## src/rtl/updown_pkg.sv

```systemverilog
// updown_pkg: shared width default, FSM state and step-class types for the up/down counter and its monitor.
package updown_pkg;
    localparam int CNT_W = 3;
    typedef enum logic {PRIME, TRACK} state_e;
    typedef enum logic [1:0] {STEP_HOLD, STEP_UP, STEP_DOWN, STEP_ERR} step_e;
endpackage

```

## src/rtl/updown_step_classify.sv

```systemverilog
// updown_step_classify: classifies one counter step from the previous sample and flags wrap-around.
module updown_step_classify
    import updown_pkg::*;
#(
    parameter int CNT_W = updown_pkg::CNT_W
) (
    input  logic [CNT_W-1:0] prev_cnt_i,
    input  logic [CNT_W-1:0] cnt_i,
    input  logic             prev_up_i,
    output step_e            step_o,
    output logic             wrap_o
);
    logic [CNT_W-1:0] delta;
    assign delta = cnt_i - prev_cnt_i;
    always_comb begin
        step_o = (delta == '0)                     ? STEP_HOLD :
                 (delta == CNT_W'(1) && prev_up_i)  ? STEP_UP   :
                 (delta == '1 && !prev_up_i)        ? STEP_DOWN : STEP_ERR;
        wrap_o = (step_o == STEP_UP && cnt_i == '0) || (step_o == STEP_DOWN && cnt_i == '1);
    end
endmodule

```

## src/rtl/updown_wrap_monitor.sv

```systemverilog
// updown_wrap_monitor: watches the up/down counter, pulses on wraps and illegal steps,
// keeps a signed lap count and a saturating error count.
module updown_wrap_monitor
    import updown_pkg::*;
#(
    parameter int CNT_W = updown_pkg::CNT_W,
    parameter int LAP_W = 8,
    parameter int ERR_W = 4
) (
    input  logic             clk,
    input  logic             reset,
    input  logic [CNT_W-1:0] count_in,
    input  logic             up_in,
    input  logic             lap_clr,
    output logic             wrap_up,
    output logic             wrap_down,
    output logic             step_err,
    output logic [LAP_W-1:0] lap_count,
    output logic [ERR_W-1:0] err_count,
    output logic             primed
);
    state_e           state_q, state_d;
    logic [CNT_W-1:0] prev_cnt_q;
    logic             prev_up_q;
    logic             wrap_up_q, wrap_down_q, step_err_q;
    logic             wrap_up_d, wrap_down_d, step_err_d;
    logic [LAP_W-1:0] lap_q, lap_d;
    logic [ERR_W-1:0] err_q, err_d;
    step_e            step_cls;
    logic             wrap;

    updown_step_classify #(.CNT_W(CNT_W)) u_cls (
        .prev_cnt_i(prev_cnt_q),
        .cnt_i     (count_in),
        .prev_up_i (prev_up_q),
        .step_o    (step_cls),
        .wrap_o    (wrap)
    );

    always_ff @(posedge clk or posedge reset) begin
        if (reset) state_q <= PRIME;
        else       state_q <= state_d;
    end

    // PRIME only lasts for the first edge after reset; nothing but reset leaves TRACK
    always_comb begin
        state_d = (state_q == PRIME) ? TRACK : state_q;
    end

    always_comb begin
        wrap_up_d   = state_q == TRACK && step_cls == STEP_UP && wrap;
        wrap_down_d = state_q == TRACK && step_cls == STEP_DOWN && wrap;
        step_err_d  = state_q == TRACK && step_cls == STEP_ERR;
        lap_d       = lap_clr ? '0 : lap_q + LAP_W'(wrap_up_d) - LAP_W'(wrap_down_d);
        err_d       = (step_err_d && err_q != '1) ? err_q + ERR_W'(1) : err_q;
    end

    always_ff @(posedge clk or posedge reset) begin
        if (reset) begin
            prev_cnt_q  <= '0;
            prev_up_q   <= 1'b0;
            wrap_up_q   <= 1'b0;
            wrap_down_q <= 1'b0;
            step_err_q  <= 1'b0;
            lap_q       <= '0;
            err_q       <= '0;
        end else begin
            prev_cnt_q  <= count_in;
            prev_up_q   <= up_in;
            wrap_up_q   <= wrap_up_d;
            wrap_down_q <= wrap_down_d;
            step_err_q  <= step_err_d;
            lap_q       <= lap_d;
            err_q       <= err_d;
        end
    end

    assign wrap_up   = wrap_up_q;
    assign wrap_down = wrap_down_q;
    assign step_err  = step_err_q;
    assign lap_count = lap_q;
    assign err_count = err_q;
    assign primed    = state_q == TRACK;
endmodule

```

## config.mk

```make
export PLATFORM = ihp-sg13g2
export DESIGN_NAME = updown_wrap_monitor
export DESIGN_NICKNAME = d
export VERILOG_FILES = /design/src/rtl/updown_pkg.sv /design/src/rtl/updown_step_classify.sv /design/src/rtl/updown_wrap_monitor.sv
export SDC_FILE = /design/constraint.sdc
export NUM_CORES = 1
export LEC_CHECK = 0
export ABC_AREA = 1
export BUFFER_PORTS_ARGS = -buffer_cell sg13g2_buf_4
export CAP_MARGIN = 30
export CORE_MARGIN = 24
export CORE_UTILIZATION = 40
export CTS_CLUSTER_DIAMETER = 60
export DETAILED_ROUTE_END_ITERATION = 16
export GPL_TIMING_DRIVEN = 0
export PLACE_DENSITY_LB_ADDON = 0.12
export SLEW_MARGIN = 10
export SYNTH_ARGS = -nofsm -noshare
export SYNTH_HDL_FRONTEND = slang
export SYNTH_HIERARCHICAL = 1
export SYNTH_SLANG_ARGS = --single-unit
```

## constraint.sdc

```tcl
create_clock -name clk -period 3.65 [get_ports clk]
set_input_delay 0.73 -clock clk [delete_from_list [all_inputs] [get_ports clk]]
set_output_delay 0.73 -clock clk [all_outputs]
set_load 0.01 [all_outputs]
```

## ihp-sg13g2_excerpts/config.mk

```make
# Some lines of ihp-sg13g2/config.mk
# A value set with ?= is a default, which the design's own settings replace.
export DONT_USE_CELLS += \
sg13g2_lgcp_1 \
sg13g2_sighold \
sg13g2_slgcp_1 \
sg13g2_dfrbp_2
export IO_PLACER_V ?= Metal2
export IO_PLACER_H ?= Metal3
export CORE_MARGIN ?= 17.5
export PLACE_DENSITY ?= 0.65
export MIN_ROUTING_LAYER    ?= Metal2
export MAX_ROUTING_LAYER    ?= Metal5
```

## ihp-sg13g2_excerpts/tech.lef

```lef
# Some lines of ihp-sg13g2/lef/sg13g2_tech.lef
LAYER Metal1
  TYPE ROUTING ;
  DIRECTION HORIZONTAL ;
  PITCH 0.42 ;
  WIDTH 0.16 ;
END Metal1
LAYER Metal2
  TYPE ROUTING ;
  DIRECTION VERTICAL ;
  PITCH 0.48 ;
  WIDTH 0.20 ;
END Metal2
LAYER Metal3
  TYPE ROUTING ;
  DIRECTION HORIZONTAL ;
  PITCH 0.42 ;
  WIDTH 0.20 ;
END Metal3
LAYER Metal4
  TYPE ROUTING ;
  DIRECTION VERTICAL ;
  PITCH 0.48 ;
  WIDTH 0.20 ;
END Metal4
LAYER Metal5
  TYPE ROUTING ;
  DIRECTION HORIZONTAL ;
  PITCH 0.42 ;
  WIDTH 0.20 ;
END Metal5
# Some lines of ihp-sg13g2/lef/sg13g2_stdcell.lef
SITE CoreSite
  CLASS CORE ;
  SIZE 0.48 BY 3.78 ;
END CoreSite
```

## ihp-sg13g2_excerpts/setRC.tcl

```tcl
# Some lines of ihp-sg13g2/setRC.tcl
# Resistance in kohm and capacitance in pF, per um of wire. Final timing uses extracted values instead.
set_layer_rc -layer Metal2 -resistance 2.53519E-03 -capacitance 1.69121E-04
set_layer_rc -layer Metal3 -resistance 1.54329E-03 -capacitance 1.82832E-04
set_layer_rc -layer Metal4 -resistance 6.31424E-04 -capacitance 1.66454E-04
set_layer_rc -layer Metal5 -resistance 6.84051E-04 -capacitance 8.57431E-05
set_wire_rc -signal -resistance 2.07259E-03 -capacitance 1.73072E-04
set_wire_rc -clock -resistance 2.48603E-03 -capacitance 1.44812E-04
```

## ihp-sg13g2_excerpts/cells.lib

```liberty
/* Parts of the Liberty data used for synthesis and timing (excerpt, values as in the source).
   Cells: for some kinds of gate, the type with the most instances after synthesis (run 1). Some
   cells of the worst setup path after layout (run 1) are included. Delay tables are given for some
   arcs of that path, cut to the rows and columns near its slews and loads. Everything else is left
   out. */
/* ihp-sg13g2/lib/sg13g2_stdcell_typ_1p20V_25C.lib */
library (sg13g2_stdcell_typ_1p20V_25C) {
  delay_model : table_lookup;
  capacitive_load_unit (1,pf);
  leakage_power_unit : "1pW";
  time_unit : "1ns";
  voltage_unit : "1V";
  nom_temperature : 25;
  nom_voltage : 1.2;
  operating_conditions (sg13g2_stdcell_typ_1p20V_25C) {
    process : 1;
    temperature : 25;
    voltage : 1.2;
  }
  lu_table_template (TIMING_DELAY_7x7ds1) {
    variable_1 : input_net_transition;
    variable_2 : total_output_net_capacitance;
  }
  cell (sg13g2_a21oi_2) {
    area : 14.5152;
    pin (Y) {
      direction : "output";
      function : "!((A1*A2)+B1)";
      max_capacitance : 0.6;
      timing () {
        related_pin : "A1";
        timing_sense : negative_unate;
        timing_type : combinational;
        cell_rise (TIMING_DELAY_7x7ds1) {
          index_1 ("0.0186, 0.0966");
          index_2 ("0.001, 0.0468, 0.078");
          values ( \
            "0.0426892, 0.17852, 0.269002", \
            "0.0672979, 0.210893, 0.301835" \
          );
        }
      }
    }
    pin (A1) {
      direction : "input";
      capacitance : 0.00581304;
      rise_capacitance : 0.00575811;
      fall_capacitance : 0.00586796;
    }
    pin (A2) {
      direction : "input";
      capacitance : 0.00608028;
      rise_capacitance : 0.00617136;
      fall_capacitance : 0.0059892;
    }
    pin (B1) {
      direction : "input";
      capacitance : 0.00564011;
      rise_capacitance : 0.00578165;
      fall_capacitance : 0.00549856;
    }
  }
  cell (sg13g2_dfrbpq_1) {
    area : 48.9888;
    cell_leakage_power : 510.516;
    pin (Q) {
      direction : "output";
      function : "IQ";
      max_capacitance : 0.3;
    }
    pin (CLK) {
      direction : "input";
      capacitance : 0.00276968;
      rise_capacitance : 0.00296935;
      fall_capacitance : 0.00253673;
    }
    pin (D) {
      direction : "input";
      capacitance : 0.00141962;
      rise_capacitance : 0.00140953;
      fall_capacitance : 0.00142972;
    }
    pin (RESET_B) {
      direction : "input";
      capacitance : 0.00508666;
      rise_capacitance : 0.00509659;
      fall_capacitance : 0.00507838;
    }
    ff (IQ,IQN) {
      clear : "RESET_B'";
      clocked_on : "CLK";
      next_state : "D";
    }
  }
  cell (sg13g2_inv_1) {
    area : 5.4432;
    cell_leakage_power : 63.0032;
    pin (Y) {
      direction : "output";
      function : "!(A)";
      max_capacitance : 0.3;
    }
    pin (A) {
      direction : "input";
      capacitance : 0.00286745;
      rise_capacitance : 0.0029192;
      fall_capacitance : 0.00281571;
    }
  }
  cell (sg13g2_inv_4) {
    area : 10.8864;
    pin (Y) {
      direction : "output";
      function : "!(A)";
      max_capacitance : 1.2;
      timing () {
        related_pin : "A";
        timing_sense : negative_unate;
        timing_type : combinational;
        cell_rise (TIMING_DELAY_7x7ds1) {
          index_1 ("0.0186, 0.0966, 0.174");
          index_2 ("0.001, 0.0936");
          values ( \
            "0.01671, 0.0844096", \
            "0.031066, 0.126824", \
            "0.0379709, 0.16034" \
          );
        }
      }
    }
    pin (A) {
      direction : "input";
      capacitance : 0.0112211;
      rise_capacitance : 0.0114223;
      fall_capacitance : 0.0110198;
    }
  }
  cell (sg13g2_nand2_1) {
    area : 7.2576;
    cell_leakage_power : 81.2456;
    pin (Y) {
      direction : "output";
      function : "!(A*B)";
      max_capacitance : 0.3;
    }
    pin (A) {
      direction : "input";
      capacitance : 0.00288593;
      rise_capacitance : 0.00292764;
      fall_capacitance : 0.00284422;
    }
    pin (B) {
      direction : "input";
      capacitance : 0.00297812;
      rise_capacitance : 0.00309603;
      fall_capacitance : 0.0028602;
    }
  }
  cell (sg13g2_nand2_2) {
    area : 10.8864;
    pin (Y) {
      direction : "output";
      function : "!(A*B)";
      max_capacitance : 0.6;
      timing () {
        related_pin : "B";
        timing_sense : negative_unate;
        timing_type : combinational;
        cell_fall (TIMING_DELAY_7x7ds1) {
          index_1 ("0.174, 0.3294");
          index_2 ("0.001, 0.0468, 0.078");
          values ( \
            "0.0707263, 0.201703, 0.271956", \
            "0.0874377, 0.253501, 0.332187" \
          );
        }
      }
    }
    pin (A) {
      direction : "input";
      capacitance : 0.00559162;
      rise_capacitance : 0.00568422;
      fall_capacitance : 0.00549903;
    }
    pin (B) {
      direction : "input";
      capacitance : 0.00571313;
      rise_capacitance : 0.00595231;
      fall_capacitance : 0.00547395;
    }
  }
  cell (sg13g2_nor2_2) {
    area : 10.8864;
    pin (Y) {
      direction : "output";
      function : "!(A+B)";
      max_capacitance : 0.3;
      timing () {
        related_pin : "B";
        timing_sense : negative_unate;
        timing_type : combinational;
        cell_fall (TIMING_DELAY_7x7ds1) {
          index_1 ("0.0966, 0.174");
          index_2 ("0.001, 0.0234, 0.039");
          values ( \
            "0.0386333, 0.0870498, 0.10944", \
            "0.0485818, 0.112864, 0.141504" \
          );
        }
      }
    }
    pin (A) {
      direction : "input";
      capacitance : 0.00580332;
      rise_capacitance : 0.0057576;
      fall_capacitance : 0.00584904;
    }
    pin (B) {
      direction : "input";
      capacitance : 0.00560432;
      rise_capacitance : 0.00575112;
      fall_capacitance : 0.00545751;
    }
  }
  cell (sg13g2_xnor2_1) {
    area : 14.5152;
    pin (Y) {
      direction : "output";
      function : "!(A^B)";
      max_capacitance : 0.3;
      timing () {
        related_pin : "B";
        timing_sense : non_unate;
        timing_type : combinational;
        cell_rise (TIMING_DELAY_7x7ds1) {
          index_1 ("0.0186, 0.0966");
          index_2 ("0.001, 0.0234");
          values ( \
            "0.04714, 0.18021", \
            "0.0754391, 0.216223" \
          );
        }
      }
    }
    pin (A) {
      direction : "input";
      capacitance : 0.00562179;
      rise_capacitance : 0.00565498;
      fall_capacitance : 0.0055886;
    }
    pin (B) {
      direction : "input";
      capacitance : 0.00508831;
      rise_capacitance : 0.00510961;
      fall_capacitance : 0.00506701;
    }
  }
}
```

Word-level counts from Yosys, hierarchy flattened

Cells that the tools add are included.

Flip-flop bits (word level): 20
Output and inout bits: 16
Word-level logic and storage cells: 37

Add/subtract/negate cells: 4
Equal/unequal tests: 7
Mux-type cells: 4
Reduce and logical (&&, ||, !) cells: 14

Operator list:

| operator              | number |
|---|---|
| $logic_and A1 B1 Y1   | 10 |
| $add A8 B1 Y8         | 1 |
| $mux W8               | 1 |
| $sub A8 B1 Y8         | 1 |
| $eq A3 B3 Y1 const B  | 2 |
| $logic_not A3 Y1      | 2 |
| $add A4 B1 Y4 const B | 1 |
| $eq A2 B2 Y1 const B  | 2 |
| $mux W2               | 2 |
| $ne A4 B4 Y1 const B  | 1 |
| $eq A3 B1 Y1 const B  | 1 |
| $sub A3 B3 Y3         | 1 |
| $eq A2 B1 Y1 const B  | 1 |
| $logic_not A1 Y1      | 1 |
| $logic_or A1 B1 Y1    | 1 |
| $mux W1               | 1 |

Depth between registers and ports, before layout

Gate-level depths: netlist (run 1).

Depth in word-level cells: 13
Gate-level depth with buffers: 18

Hierarchy

Netlist (run 1), hierarchy kept.

By module, submodules not included:

| module               | instances | cells an instance | area an instance (sq um) |
|---|---|---|---|
| updown_wrap_monitor  | 1         | 112               | 1779.9 |
| updown_step_classify | 1         | 31                | 324.8 |

Worst setup path after synthesis (run 1)

Ideal clock, no wire load.

Kind: input port to flip-flop
Start: in count_in[0]
End: reg lap_q[5] (netlist: lap_count[5])
Setup time: 0.120 ns
Data arrival time: 1.854 ns
Path slack: 1.676 ns
Cell stages on the path: 16
Path through: inv_4 > nand2_2 > a21oi_2 > xnor2_1 > nor3_1 > nor2b_1 > nand2_2 > nor2_2 > nor2_2 > nor2b_2 > nand3_1 > nand2_2 > nand3_1 > nand3_1 > nand2_1 > nor2_1

Elaborated cells between the ends (all ways): 23
Classes of those cells: add/sub: 3; eq/ne: 5; mux: 4; reduce/logical: 11

RTL lines:

| item                                                | RTL line                                              | text |
|---|---|---|
| start, declared                                     | updown_wrap_monitor.sv:12                             | `input logic [CNT_W-1:0] count_in,` |
| $sub A3 B3 Y3 (*)                                   | updown_step_classify.sv:14                            | `assign delta = cnt_i - prev_cnt_i;` |
| $eq A3 B1 Y1                                        | updown_step_classify.sv:17                            | `(delta == CNT_W'(1) && prev_up_i) ? STEP_UP :` |
| $logic_and A1 B1 Y1                                 | updown_step_classify.sv:17                            |  |
| $mux W2                                             | updown_step_classify.sv:17                            |  |
| $mux W2 (*)                                         | updown_step_classify.sv:16                            | `step_o = (delta == '0) ? STEP_HOLD :` |
| net step_cls[1]                                     | updown_wrap_monitor.sv:29                             | `step_e step_cls;` |
| $eq A2 B1 Y1 / $eq A2 B2 Y1 (equally long branches) | updown_step_classify.sv:19, updown_wrap_monitor.sv:52 |  |
| $logic_and A1 B1 Y1                                 | updown_step_classify.sv:19                            | `wrap_o = (step_o == STEP_UP && cnt_i == '0) \|\| (step_o == STEP_DOWN && cnt_i == '1);` |
| $logic_or A1 B1 Y1                                  | updown_step_classify.sv:19                            |  |
| $logic_and A1 B1 Y1 (*)                             | updown_wrap_monitor.sv:52                             | `wrap_down_d = state_q == TRACK && step_cls == STEP_DOWN && wrap;` |
| net wrap_down_d                                     | updown_wrap_monitor.sv:26                             | `logic wrap_up_d, wrap_down_d, step_err_d;` |
| $sub A8 B1 Y8 (*)                                   | updown_wrap_monitor.sv:54                             | `lap_d = lap_clr ? '0 : lap_q + LAP_W'(wrap_up_d) - LAP_W'(wrap_down_d);` |
| $mux W8 (*)                                         | updown_wrap_monitor.sv:54                             |  |
| net lap_d[5]                                        | updown_wrap_monitor.sv:27                             | `logic [LAP_W-1:0] lap_q, lap_d;` |
| end signal, assigned                                | updown_wrap_monitor.sv:73                             | `lap_q <= lap_d;` |
| end, declared                                       | updown_wrap_monitor.sv:27                             |  |

Mark *: on every way through the listed nets, which the timed path passes. The rest lies on a longest branch.
A chain may end at the register's enable or synchronous reset.

Final worst setup path (run 1)

Start: in count_in[0]
End: reg lap_q[7] (netlist: lap_count[7])

Same word-level chain as after synthesis.

Cells and area after synthesis (run 1), for the excerpt's cell types

Cells by type:

| cell                          | number | area (sq um) |
|---|---|---|
| dfrbpq_1                      | 20     | 979.8 |
| nand2_1                       | 20     | 145.2 |
| inv_1                         | 19     | 103.4 |
| nand2_2                       | 10     | 108.9 |
| xnor2_1                       | 6      | 87.1 |
| nor2_2                        | 4      | 43.5 |
| inv_4                         | 3      | 32.7 |
| a21oi_2                       | 2      | 29.0 |
| types not in the excerpt (14) | 59     | 575.2 |
| total                         | 143    | 2104.7 |

Cell delays on the worst setup path of the routed design (run 1)

Loads are pin plus wire capacitance. Wire resistance can move a delay away from a plain table lookup.

Kind: input port to flip-flop
Input arrival: 0.7300 ns

Arcs:

| cell    | arc   | edges      | wire delay to the input (ns) | input slew (ns) | load capacitance (pF) | arc delay (ns) | output arrival (ns) |
|---|---|---|---|---|---|---|---|
| buf_4   | A->X  | fall->fall | 0.0000                       | 0.0001          | 0.0240                | 0.0693         | 0.7993 |
| inv_4   | A->Y  | fall->rise | 0.0003                       | 0.0314          | 0.0062                | 0.0231         | 0.8227 |
| nand2_2 | A->Y  | rise->fall | 0.0000                       | 0.0162          | 0.0190                | 0.0663         | 0.8890 |
| a21oi_2 | A1->Y | fall->rise | 0.0002                       | 0.0686          | 0.0121                | 0.0925         | 0.9818 |
| xnor2_1 | B->Y  | rise->rise | 0.0001                       | 0.0760          | 0.0130                | 0.1420         | 1.1239 |
| nor3_1  | C->Y  | rise->fall | 0.0002                       | 0.1390          | 0.0053                | 0.0704         | 1.1944 |
| nor2b_1 | A->Y  | fall->rise | 0.0001                       | 0.0466          | 0.0220                | 0.1719         | 1.3664 |
| nand2_2 | B->Y  | rise->fall | 0.0002                       | 0.1958          | 0.0112                | 0.1031         | 1.4697 |
| nor2_2  | B->Y  | fall->rise | 0.0002                       | 0.0625          | 0.0224                | 0.1149         | 1.5848 |
| nor2_2  | B->Y  | rise->fall | 0.0002                       | 0.1118          | 0.0065                | 0.0532         | 1.6382 |
| nor2b_2 | A->Y  | fall->rise | 0.0001                       | 0.0338          | 0.0202                | 0.0930         | 1.7312 |
| nand3_1 | A->Y  | rise->fall | 0.0002                       | 0.0991          | 0.0071                | 0.1102         | 1.8415 |
| nand2_2 | A->Y  | fall->rise | 0.0001                       | 0.0938          | 0.0164                | 0.0684         | 1.9100 |
| nand3_1 | A->Y  | rise->fall | 0.0002                       | 0.0546          | 0.0093                | 0.1083         | 2.0185 |
| nand3_1 | A->Y  | fall->rise | 0.0001                       | 0.1042          | 0.0034                | 0.0595         | 2.0781 |
| nand2_1 | A->Y  | rise->fall | 0.0000                       | 0.0445          | 0.0033                | 0.0479         | 2.1260 |
| nor2_1  | B->Y  | fall->rise | 0.0000                       | 0.0444          | 0.0028                | 0.0542         | 2.1802 |

Data arrival time: 2.1802 ns
Required time: 3.7211 ns
Path slack: 1.5409 ns

==> results of run 1 <==
==> cell type report <==
class | count | area (sq um)
multi-input combinational | 99 | 974.3
fill | 290 | 2413
sequential | 20 | 979.8
clock buffer | 5 | 72.58
inverter | 23 | 143.3
tie | 1 | 7.258
timing repair buffer | 25 | 341.1
==> power by group <==
part | switching [W] | total [W] | internal (W)
registers | 0.0000195 | 0.000356 | 0.000336
logic | 0.0000696 | 0.000140 | 0.0000706
clock network | 0.0000489 | 0.0000994 | 0.0000503
total | 0.000138 | 0.000595 | 0.000457
==> through the flow <==
| stage | hold slack (ns) | area, sq um | setup slack (ns) | total power, W |
|---|---|---|---|---|
| 2_1_floorplan | 0.2970 | 2105 | 1.676 | 0.0004412 |
| 3_3_place_gp | 0.2888 | 2424 | 1.427 | 0.0004968 |
| 3_5_place_dp | 0.2958 | 2446 | 1.357 | 0.0005014 |
| 4_1_cts | 0.3086 | 2518 | 1.542 | 0.0006006 |
| 5_1_grt | 0.3276 | 2518 | 1.344 | 0.0006269 |
| 6_report | 0.3019 | 2518 | 1.541 | 0.0005953 |
==> worst max-delay path: cells and delay by family <==
kind,cells,cell delay [ns]
buf+inv,2,0.09
xor+xnor,1,0.14
simple gates,13,1.11
compound gates,1,0.09
==> state kept, by name, summed over array words and instances (netlist names) <==
signal      cells
primed          1
prev_cnt_q      3
wrap_up         1
err_count       4
prev_up_q       1
step_err        1
wrap_down       1
lap_count       8
==> per-layer routing <==
layer	up-vias	GRT usage, %	part of all wire [%]
Metal5	-	0	0
Metal4	0	0	1.2
Metal3	8	6.195	50
Metal2	411	8.005	48
Metal1	528	-	-
==> cell families (layout without fill, tap and decap cells) <==
logic type | after synthesis | in the layout | share of synthesized area (%)
XOR/XNOR | 13 | 13 | 8.966
AND/OR/NAND/NOR | 70 | 70 | 29.91
flip-flops | 20 | 20 | 46.55
AO/OA/AOI/OAI | 16 | 16 | 7.414
other | 1 | 1 | 0.3448
buffers and inverters | 23 | 53 | 6.810
==> final timing paths <==
kind,start,end,slack (ns),cells after the start
worst max-delay path,count_in[0],lap_count[7],1.54,17
worst min-delay path,err_count[3],err_count[3],0.30,2
worst max register to register,prev_cnt_q[1],lap_count[7],1.90,15
worst min register to register,err_count[3],err_count[3],0.30,2
max in group asynchronous,reset,step_err,2.59,3
min in group asynchronous,reset,lap_count[5],0.93,3
==> cells in the final DEF, fill, tap and decap left out <==
cell,count
nor2_2,4
inv_2,1
xor2_1,7
tiehi,1
nor3_1,8
nand2_2,10
inv_4,3
nand4_1,2
nand3_1,10
inv_1,19
buf_1,3
and3_1,2
a21oi_2,2
and2_1,1
nand2_1,20
dfrbpq_1,20
buf_4,27
nor2b_2,1
nand2b_2,1
xnor2_1,6
nor2_1,8
o21ai_1,6
nor2b_1,3
a21oi_1,8
==> results.sh, run 1 <==
export IMPL_n_tap_cell=0
export IMPL_cp_max_fo=4
export IMPL_synth_fp_nets=150
export IMPL_yosysTopAreaCell="dfrbpq_1"
export IMPL_syn_inst=143
export IMPL_syn_area_sq_um=2105
export IMPL_layout_drive_gt1_share_pct=28.32
export IMPL_numCtsBuffers=5
export IMPL_finalCoreUtilization_pct=51.07
export IMPL_critPathMaxStageDelay_ns=0.17
export IMPL_setup_violations=0
export IMPL_syn_area_per_cell_sq_um=14.72
export IMPL_synth_top_cells_by_count="20 x dfrbpq_1, 20 x nand2_1, 19 x inv_1"
export IMPL_drv_fanout=0
export IMPL_start_util_pct=42.68
export IMPL_final_hold_viol_count=0
export IMPL_crit_arrival_ns=2.18
export IMPL_drc=0
export IMPL_ir_drop_mv=0.8290
export IMPL_path_cells="buf_4, inv_4, nand2_2, a21oi_2, xnor2_1, nor3_1, nor2b_1, nand2_2, nor2_2, nor2_2, nor2b_2, nand3_1, nand2_2, nand3_1, nand3_1, nand2_1, nor2_1"
export IMPL_cts_htree_levels=2
export IMPL_grt_pass1_vias=981
export IMPL_synth_top_area_share_pct=46.55
export IMPL_totalNegativeSetupSlack_ns=0
export IMPL_postRouteAntennaNets=0
export IMPL_outcome="finished, final reports clean"
export IMPL_grt_max_degree=9
export IMPL_grt_pass1_wl_mm=5.522
export IMPL_die_h_um=120.5
export IMPL_period_share_pct=57.78
export IMPL_ys_flop_type="dfrbpq_1"
export IMPL_die_area_sq_um=14530
export IMPL_worstPathRequired_ns=3.72
export IMPL_io_buffers=22
export IMPL_layout_cells_non_filler=173
export IMPL_rows=18
export IMPL_fp_coreArea_sq_um=4932
export IMPL_totalWireLength_mm=3.487
export IMPL_post_cts_repair_setup_buffers=0
export IMPL_rsz0062_at_grt="no"
export IMPL_wl_per_cell_um=20.16
export IMPL_clockRootBuffer="buf_4"
export IMPL_cts_tree="built"
export IMPL_clock_sinks=20
export IMPL_end_kind="register"
export IMPL_gp_congestion=0.4804
export IMPL_viasPerCell=5.474
export IMPL_path_clk_slew_ns=0.04
export IMPL_yosys_register_bits=20
export IMPL_p_leak_nw=165.3
export IMPL_finClkSkew_ns=0.001374
export IMPL_clock_path_buffers=2
export IMPL_post_dp_hpwl_mm=2.827
export IMPL_nets=182
export IMPL_max_slew_worst_pin_slew_ns=0.2260
export IMPL_area_growth_synth_to_final_pct=19.66
export IMPL_dp_cells=168
export IMPL_dr_first_iter_drc_count=38
export IMPL_maxCapViolCount=0
export IMPL_routed_wl_metal3_mm=1.759
export IMPL_grt_ovfl_total=0
export IMPL_firstDrtPassIters=3
export IMPL_cellPowerDensity_nw_per_um2=236.4
export IMPL_slowest_stage="nor2b_1"
export IMPL_cts_resized=0
export IMPL_antenna_found_initial=0
export IMPL_fmax_mhz=474.1
export IMPL_die_x_um=120.5
export IMPL_n_antenna_cell=0
export IMPL_num_vias=947
export IMPL_ys_top_cells_by_area="dfrbpq_1 47%, nand2_1 6.9%, nand2_2 5.2%, inv_1 4.9%, xor2_1 4.8%"
export IMPL_yosysSeqAreaShare_pct=46.55
export IMPL_period_minus_slack_ns=2.109
export IMPL_ioPinCount=23
export IMPL_ys_warn_count=4
export IMPL_worstSetupPathType="in -> reg"
export IMPL_slew_headroom_pct=90.99
export IMPL_wirelength_metal2_mm=1.686
export IMPL_metal4WireLength_um=42
export IMPL_clk_latency_ns=0.19
export IMPL_final_max_slew_violation_count=0
export IMPL_hold_class="reg -> reg"
export IMPL_hold_buffers=0
export IMPL_crit_path_start_kind="primary input"
export IMPL_grt_use_total_pct=3.502
export IMPL_yosysUniqueCellTypes=22
Note: power is estimated with default switching activity, not from simulation.
==> run 2: changes to the inputs <==
--- a/config.mk
+++ b/config.mk
@@ -5,7 +5,7 @@
 export SDC_FILE = /design/constraint.sdc
 export NUM_CORES = 1
 export LEC_CHECK = 0
-export ABC_AREA = 1
+export ABC_AREA = 0
 export BUFFER_PORTS_ARGS = -buffer_cell sg13g2_buf_4
 export CAP_MARGIN = 30
 export CORE_MARGIN = 24
==> constraint.sdc (replaced) <==
create_clock -name clk -period 1.7 [get_ports clk]
set_input_delay 0.34 -clock clk [delete_from_list [all_inputs] [get_ports clk]]
set_output_delay 0.34 -clock clk [all_outputs]
set_load 0.01 [all_outputs]
==> results.sh, run 2 <==
export IMPL_outcome="finished with violations"
export IMPL_violations="setup timing"
export IMPL_final_common_cell="buf_4"
export IMPL_rr_startpoint="prev_cnt_q[0]"
export IMPL_clock_sinks=20
export IMPL_path_cells="buf_16, nand2b_2, a21o_1, a22oi_1, mux2_1, a22oi_1, nor2b_2, and3_1, a22oi_1, mux2_1"
export IMPL_syn_inst=116
export IMPL_num_vias=927
export IMPL_synth_fp_nets=123
export IMPL_swShare_pct=18.01
export IMPL_maxCapViolCount=0
export IMPL_crit_arrival_ns=1.78
export IMPL_grt_pass1_wl_mm=5.515
export IMPL_period_share_pct=100.9
export IMPL_ff2ff_setup_slack_ns=0.05
export IMPL_ioPinCount=23
export IMPL_final_cell_mix="26 x buf_4, 20 x dfrbpq_1, 15 x buf_1"
export IMPL_finalCoreUtilization_pct=56.43
export IMPL_cellPowerDensity_nw_per_um2=410.1
export IMPL_setup_violations=2
export IMPL_post_dp_hpwl_mm=2.742
export IMPL_viasPerCell=5.867
export IMPL_ff2ff_path_depth=9
export IMPL_clkPwrFrac_pct=19.7
export IMPL_finClkSkew_ns=0.004351
export IMPL_syn_area_per_cell_sq_um=16.89
export IMPL_hold_class="in -> reg"
export IMPL_n_tap_cell=0
export IMPL_die_area_sq_um=13920
export IMPL_yosysMostFrequentCell="dfrbpq_1"
export IMPL_rsz0062_at_grt="yes"
export IMPL_postRouteAntennaNets=0
export IMPL_worstPathRequired_ns=1.77
export IMPL_largest_register_ffs=8
export IMPL_critPathMaxStageDelay_ns=0.20
export IMPL_ys_flop_type="dfrbpq_1"
export IMPL_start_util_pct=43.81
export IMPL_yosysTopAreaCell="dfrbpq_1"
export IMPL_period_minus_slack_ns=1.715
export IMPL_crit_path_start_kind="primary input"
export IMPL_combPwrFrac_pct=14.8
export IMPL_n_antenna_cell=0
export IMPL_crit_path_start="count_in[0]"
export IMPL_clockRootBuffer="buf_4"
export IMPL_firstDrtPassIters=4
export IMPL_clk_latency_ns=0.18
export IMPL_ir_drop_mv=3.401
export IMPL_wl_per_cell_um=22.84
export IMPL_crit_path_frequent_cell="a22oi_1"
export IMPL_drc=0
export IMPL_p_int_w=0.0008485
export IMPL_gp_congestion=0.4982
export IMPL_cp_max_fo=7
export IMPL_holdPathEnd="prev_up_q"
export IMPL_path_clk_slew_ns=0.04
export IMPL_final_max_slew_violation_count=0
export IMPL_fp_coreArea_sq_um=4473
export IMPL_ys_top_cells_by_area="dfrbpq_1 50%, mux2_1 7.4%, nor2_1 4.1%, a21oi_1 3.7%, a22oi_1 3.3%"
export IMPL_nets=167
export IMPL_end_kind="register"
export IMPL_dr_first_iter_drc_count=47
export IMPL_power_frac_seq_pct=65.5
export IMPL_fmax_mhz=583.2
export IMPL_clock_path_buffers=2
export IMPL_synth_top_area_share_pct=50.01
export IMPL_io_buffers=22
export IMPL_finalWorstSetupSlack_ns=-0.01467
export IMPL_grt_ovfl_total=0
export IMPL_cts_htree_levels=2
export IMPL_drv_fanout=0
export IMPL_antenna_found_initial=0
export IMPL_numCtsBuffers=5
export IMPL_die_x_um=118.0
export IMPL_power_switching_w=0.0001864
export IMPL_area_growth_synth_to_final_pct=28.80
export IMPL_syn_area_sq_um=1960
export IMPL_yosys_register_bits=20
export IMPL_grt_max_degree=9
export IMPL_synth_top_cells_by_count="20 x dfrbpq_1, 11 x nor2_1, 8 x a21oi_1, 8 x mux2_1"
export IMPL_yosysUniqueCellTypes=27
export IMPL_ys_warn_count=4
export IMPL_final_hold_viol_count=0
export IMPL_power_w=0.001035
export IMPL_totalNegativeSetupSlack_ns=-0.01880
export IMPL_layout_drive_gt1_share_pct=25.32
export IMPL_slowest_stage="mux2_1"
export IMPL_grt_use_total_pct=3.545
export IMPL_r2r_end="lap_count[7]"
export IMPL_cts_tree="built"
export IMPL_rows=17
export IMPL_whs_path_depth=1
export IMPL_grt_pass1_vias=885
export IMPL_slew_headroom_pct=91.08
export IMPL_die_h_um=118.0
export IMPL_p_leak_nw=136.9
export IMPL_totalWireLength_mm=3.609
export IMPL_min_from="up_in"
export IMPL_worstSetupPathType="in -> reg"
export IMPL_yosysSeqAreaShare_pct=50.01
export IMPL_max_slew_worst_pin_slew_ns=0.2236
==> run 2: kinds of logic after synthesis <==
| group | after synthesis | share of synthesized area (%) |
|---|---|---|
| and+or+nand+nor | 57 | 27.60 |
| other | 1 | 0.3704 |
| buffers and inverters | 6 | 1.759 |
| xor gates and xnor gates | 3 | 2.222 |
| muxes | 8 | 7.408 |
| AOI/OAI and AO/OA | 21 | 10.64 |
| DFF | 20 | 50.01 |
==> run 2: stage by stage <==
| step | hold slack (ns) | cells | setup WS, ns | instance area (sq um) |
|---|---|---|---|---|
| global route | 0.2292 | 158 | -0.08909 | 2524 |
| finish | 0.2462 | 158 | -0.01467 | 2524 |
| CTS | 0.2395 | 149 | 0.01846 | 2397 |
| global placement | 0.3144 | 138 | -0.2212 | 2279 |
| floorplan | 0.3186 | 116 | -0.02814 | 1960 |
| detailed placement | 0.3164 | 142 | -0.2983 | 2308 |
==> run 2: critical path, delay by kind of cell <==
family | cells | cell delay, ns
and+or+nand+nor | 3 | 0.52
AOI/OAI and AO/OA | 4 | 0.52
muxes | 2 | 0.34
buffers and inverters | 1 | 0.06
==> run 2: repair_timing <==
item | 4_1_cts | 5_1_grt
hold endpoints to repair | 0 | 0
hold buffers | 0 | 0
setup buffers | 2 | 9
gates resized for setup | 0 | 9
endpoints found under the setup margin | 8 | 9
gates cloned | 0 | 0
pin swaps | 1 | 9
==> run 2: final cells by class <==
cell class / instances / area (sq um)
Sequential cell: 20 / 979.8
Timing Repair Buffer: 37 / 460.9
Clock buffer: 5 / 72.58
Buffer: 1 / 7.258
Tie cell: 1 / 7.258
Fill cell: 249 / 1949
Inverter: 5 / 27.22
Multi-Input combinational cell: 89 / 968.9
==> run 2: layer usage <==
metal,GRT usage (%),part of all wire (%),wire (um),vias to the layer above
Metal3,5.808,46,1645,12
Metal1,-,-,-,505
Metal4,0,1.4,50,0
Metal2,8.694,53,1913,410
Metal5,0,0,0,-
==> run 2: power by group through the flow <==
stage                     registers [W]  clock network [W]   logic, W
after global placement         0.000684                  0   0.000131
after global routing           0.000681           0.000231   0.000171
after CTS                      0.000677           0.000212   0.000141
after floorplan                0.000685                  0  0.0000749
after detailed placement       0.000684                  0   0.000137
final                          0.000678           0.000204   0.000153
==> run 2: how the worst max path moves through the flow <==
| stage | slack, ns | cells after the start | end |
|---|---|---|---|
| floorplan | -0.03 | 9 | lap_count[5] |
| global placement | -0.22 | 10 | lap_count[7] |
| detailed placement | -0.30 | 10 | lap_count[7] |
| CTS | 0.02 | 10 | lap_count[7] |
| global route | -0.09 | 10 | lap_count[7] |
| finish | -0.01 | 10 | lap_count[7] |
==> run 3: changes to the inputs <==
--- a/config.mk
+++ b/config.mk
@@ -17,5 +17,4 @@
 export SLEW_MARGIN = 10
 export SYNTH_ARGS = -nofsm -noshare
 export SYNTH_HDL_FRONTEND = slang
-export SYNTH_HIERARCHICAL = 1
 export SYNTH_SLANG_ARGS = --single-unit
==> results.sh, run 3 <==
export IMPL_clk_latency_ns=0.19
export IMPL_clock_sinks=20
export IMPL_synth_top_cells_by_count="20 x dfrbpq_1, 15 x nor2_1, 8 x nor2b_1"
export IMPL_power_switching_w=0.0001734
export IMPL_fmax_mhz=731.1
export IMPL_cellPowerDensity_nw_per_um2=412.9
export IMPL_yosysTopAreaCell="dfrbpq_1"
export IMPL_final_common_cell="buf_4"
export IMPL_die_area_sq_um=13780
export IMPL_syn_area_per_cell_sq_um=17.34
export IMPL_wl_per_cell_um=23.21
export IMPL_clock_path_buffers=2
export IMPL_finalCoreUtilization_pct=52.21
export IMPL_post_cts_repair_setup_buffers=0
export IMPL_cts_htree_levels=2
export IMPL_layout_drive_gt1_share_pct=21.83
export IMPL_io_buffers=22
export IMPL_numCtsBuffers=5
export IMPL_grt_pass1_wl_mm=5.284
export IMPL_path_clk_slew_ns=0.05
export IMPL_rsz0062_at_grt="no"
export IMPL_p_leak_nw=145.7
export IMPL_final_cell_mix="22 x buf_4, 20 x dfrbpq_1, 15 x nor2_1"
export IMPL_setup_violations=0
export IMPL_layout_cells_non_filler=142
export IMPL_dp_cells=137
export IMPL_start_util_pct=43.34
export IMPL_slew_headroom_pct=87.14
export IMPL_end_kind="register"
export IMPL_fp_coreArea_sq_um=4442
export IMPL_rows=17
export IMPL_post_place_ws_ns=0.1544
export IMPL_worstPathRequired_ns=1.77
export IMPL_combPwrFrac_pct=13.7
export IMPL_finalWorstSetupSlack_ns=0.3322
export IMPL_period_share_pct=80.46
export IMPL_outcome="finished, final reports clean"
export IMPL_crit_path_start_kind="primary input"
export IMPL_die_h_um=117.4
export IMPL_syn_area_sq_um=1925
export IMPL_max_slew_worst_pin_slew_ns=0.3224
export IMPL_synth_fp_nets=118
export IMPL_ioPinCount=23
export IMPL_maxCapViolCount=0
export IMPL_ff2ff_path_depth=6
export IMPL_syn_inst=111
export IMPL_cts_tree="built"
export IMPL_firstDrtPassIters=4
export IMPL_swShare_pct=18.11
export IMPL_ir_drop_mv=2.328
export IMPL_yosysMostFrequentCell="dfrbpq_1"
export IMPL_n_antenna_cell=0
export IMPL_largest_register_ffs=8
export IMPL_drv_fanout=0
export IMPL_final_hold_viol_count=0
export IMPL_drc=0
export IMPL_finClkSkew_ns=0.007300
export IMPL_clockRootBuffer="buf_2"
export IMPL_crit_path_start="count_in[0]"
export IMPL_yosysUniqueCellTypes=27
export IMPL_path_cells="buf_4, nand2b_2, a21oi_1, xor2_1, mux2_2, nor3_1, mux2_1"
export IMPL_clkPwrFrac_pct=16.4
export IMPL_gp_congestion=0.5025
export IMPL_antenna_found_initial=0
export IMPL_yosysSeqAreaShare_pct=50.90
export IMPL_dr_first_iter_drc_count=67
export IMPL_period_minus_slack_ns=1.368
export IMPL_hold_class="in -> reg"
export IMPL_ys_top_cells_by_area="dfrbpq_1 51%, nor2_1 5.7%, mux2_1 5.7%, xnor2_1 4.5%, nor2b_1 3.8%"
export IMPL_grt_max_degree=9
export IMPL_postRouteAntennaNets=0
export IMPL_worstSetupPathType="in -> reg"
export IMPL_ys_flop_type="dfrbpq_1"
export IMPL_crit_arrival_ns=1.44
export IMPL_cts_resized=0
export IMPL_die_x_um=117.4
export IMPL_grt_pass1_vias=874
export IMPL_hold_buffers=0
export IMPL_num_vias=826
export IMPL_slowest_stage="mux2_2"
export IMPL_ff2ff_setup_slack_ns=0.38
export IMPL_ys_warn_count=1
export IMPL_totalWireLength_mm=3.296
export IMPL_synth_top_area_share_pct=50.90
export IMPL_rr_startpoint="prev_cnt_q[1]"
export IMPL_power_frac_seq_pct=69.9
export IMPL_grt_ovfl_total=0
export IMPL_nets=151
export IMPL_whs_path_depth=1
export IMPL_yosys_register_bits=20
export IMPL_grt_use_total_pct=3.528
export IMPL_critPathMaxStageDelay_ns=0.26
export IMPL_cp_max_fo=5
export IMPL_power_w=0.0009574
export IMPL_area_growth_synth_to_final_pct=20.45
export IMPL_r2r_end="err_count[2]"
export IMPL_viasPerCell=5.817
export IMPL_post_dp_hpwl_mm=2.563
export IMPL_n_tap_cell=0
export IMPL_cp_endpoint="err_count[2]"
export IMPL_final_max_slew_violation_count=0
export IMPL_p_int_w=0.0007839
export IMPL_totalNegativeSetupSlack_ns=0
run 3: area by class of cell:
type	instances	area, sq um
buffer	1	7.258
clock buffer	5	45.36
fill	255	2123
inverter	7	38.10
multi-input combinational	82	892.7
sequential	20	979.8
tie	1	7.258
timing repair buffer	26	348.4
run 3: metal layers:
metal   part of all wire [%]  GRT usage [%]  vias to the layer above  routed length (um)
Metal1                     -              -                      449                   -
Metal2                    53          8.418                      367                1732
Metal3                    46          5.960                       10                1512
Metal4                   1.5              0                        0                  51
Metal5                     0              0                        -                   0
run 3: how the worst min path moves through the flow:
stage,from,to,slack (ns)
after CTS,up_in,prev_up_q,0.22
after global routing,up_in,prev_up_q,0.21
after global placement,lap_count[7],lap_count[7],0.31
after floorplan,err_count[3],err_count[3],0.32
after detailed placement,err_count[3],err_count[3],0.32
final,up_in,prev_up_q,0.24
run 3: power groups by stage:
| stage | Clock, W | Combinational, W | Sequential, W |
|---|---|---|---|
| 2_1_floorplan | 0 | 0.0000751 | 0.000681 |
| 3_3_place_gp | 0 | 0.000129 | 0.000679 |
| 3_5_place_dp | 0 | 0.000133 | 0.000680 |
| 4_1_cts | 0.000166 | 0.000134 | 0.000669 |
| 5_1_grt | 0.000184 | 0.000146 | 0.000670 |
| 6_report | 0.000157 | 0.000131 | 0.000669 |
run 3: kinds of logic (layout without fill, tap and decap cells):
kind of cell	count (synthesis)	count (layout)	share of synthesized area, %
AO/OA/AOI/OAI	9	9	4.807
XOR/XNOR	9	9	6.786
other	1	1	0.3770
multiplexers	8	8	7.729
buffers and inverters	8	39	2.356
AND/OR/NAND/NOR	56	56	27.05
flip-flops	20	20	50.90
run 3: critical path, delay by kind of cell:
kind            cells  cell delay (ns)
compound gates      1             0.09
xor+xnor            1             0.24
buf+inv             1             0.06
mux                 2             0.44
simple gates        2             0.27
run 3: per-stage QoR:
step	hold WS, ns	cell area [sq um]
final	0.2372	2319
after global routing	0.2076	2319
after CTS	0.2247	2319
after detailed placement	0.3168	2273
after global placement	0.3133	2244
after floorplan	0.3185	1925
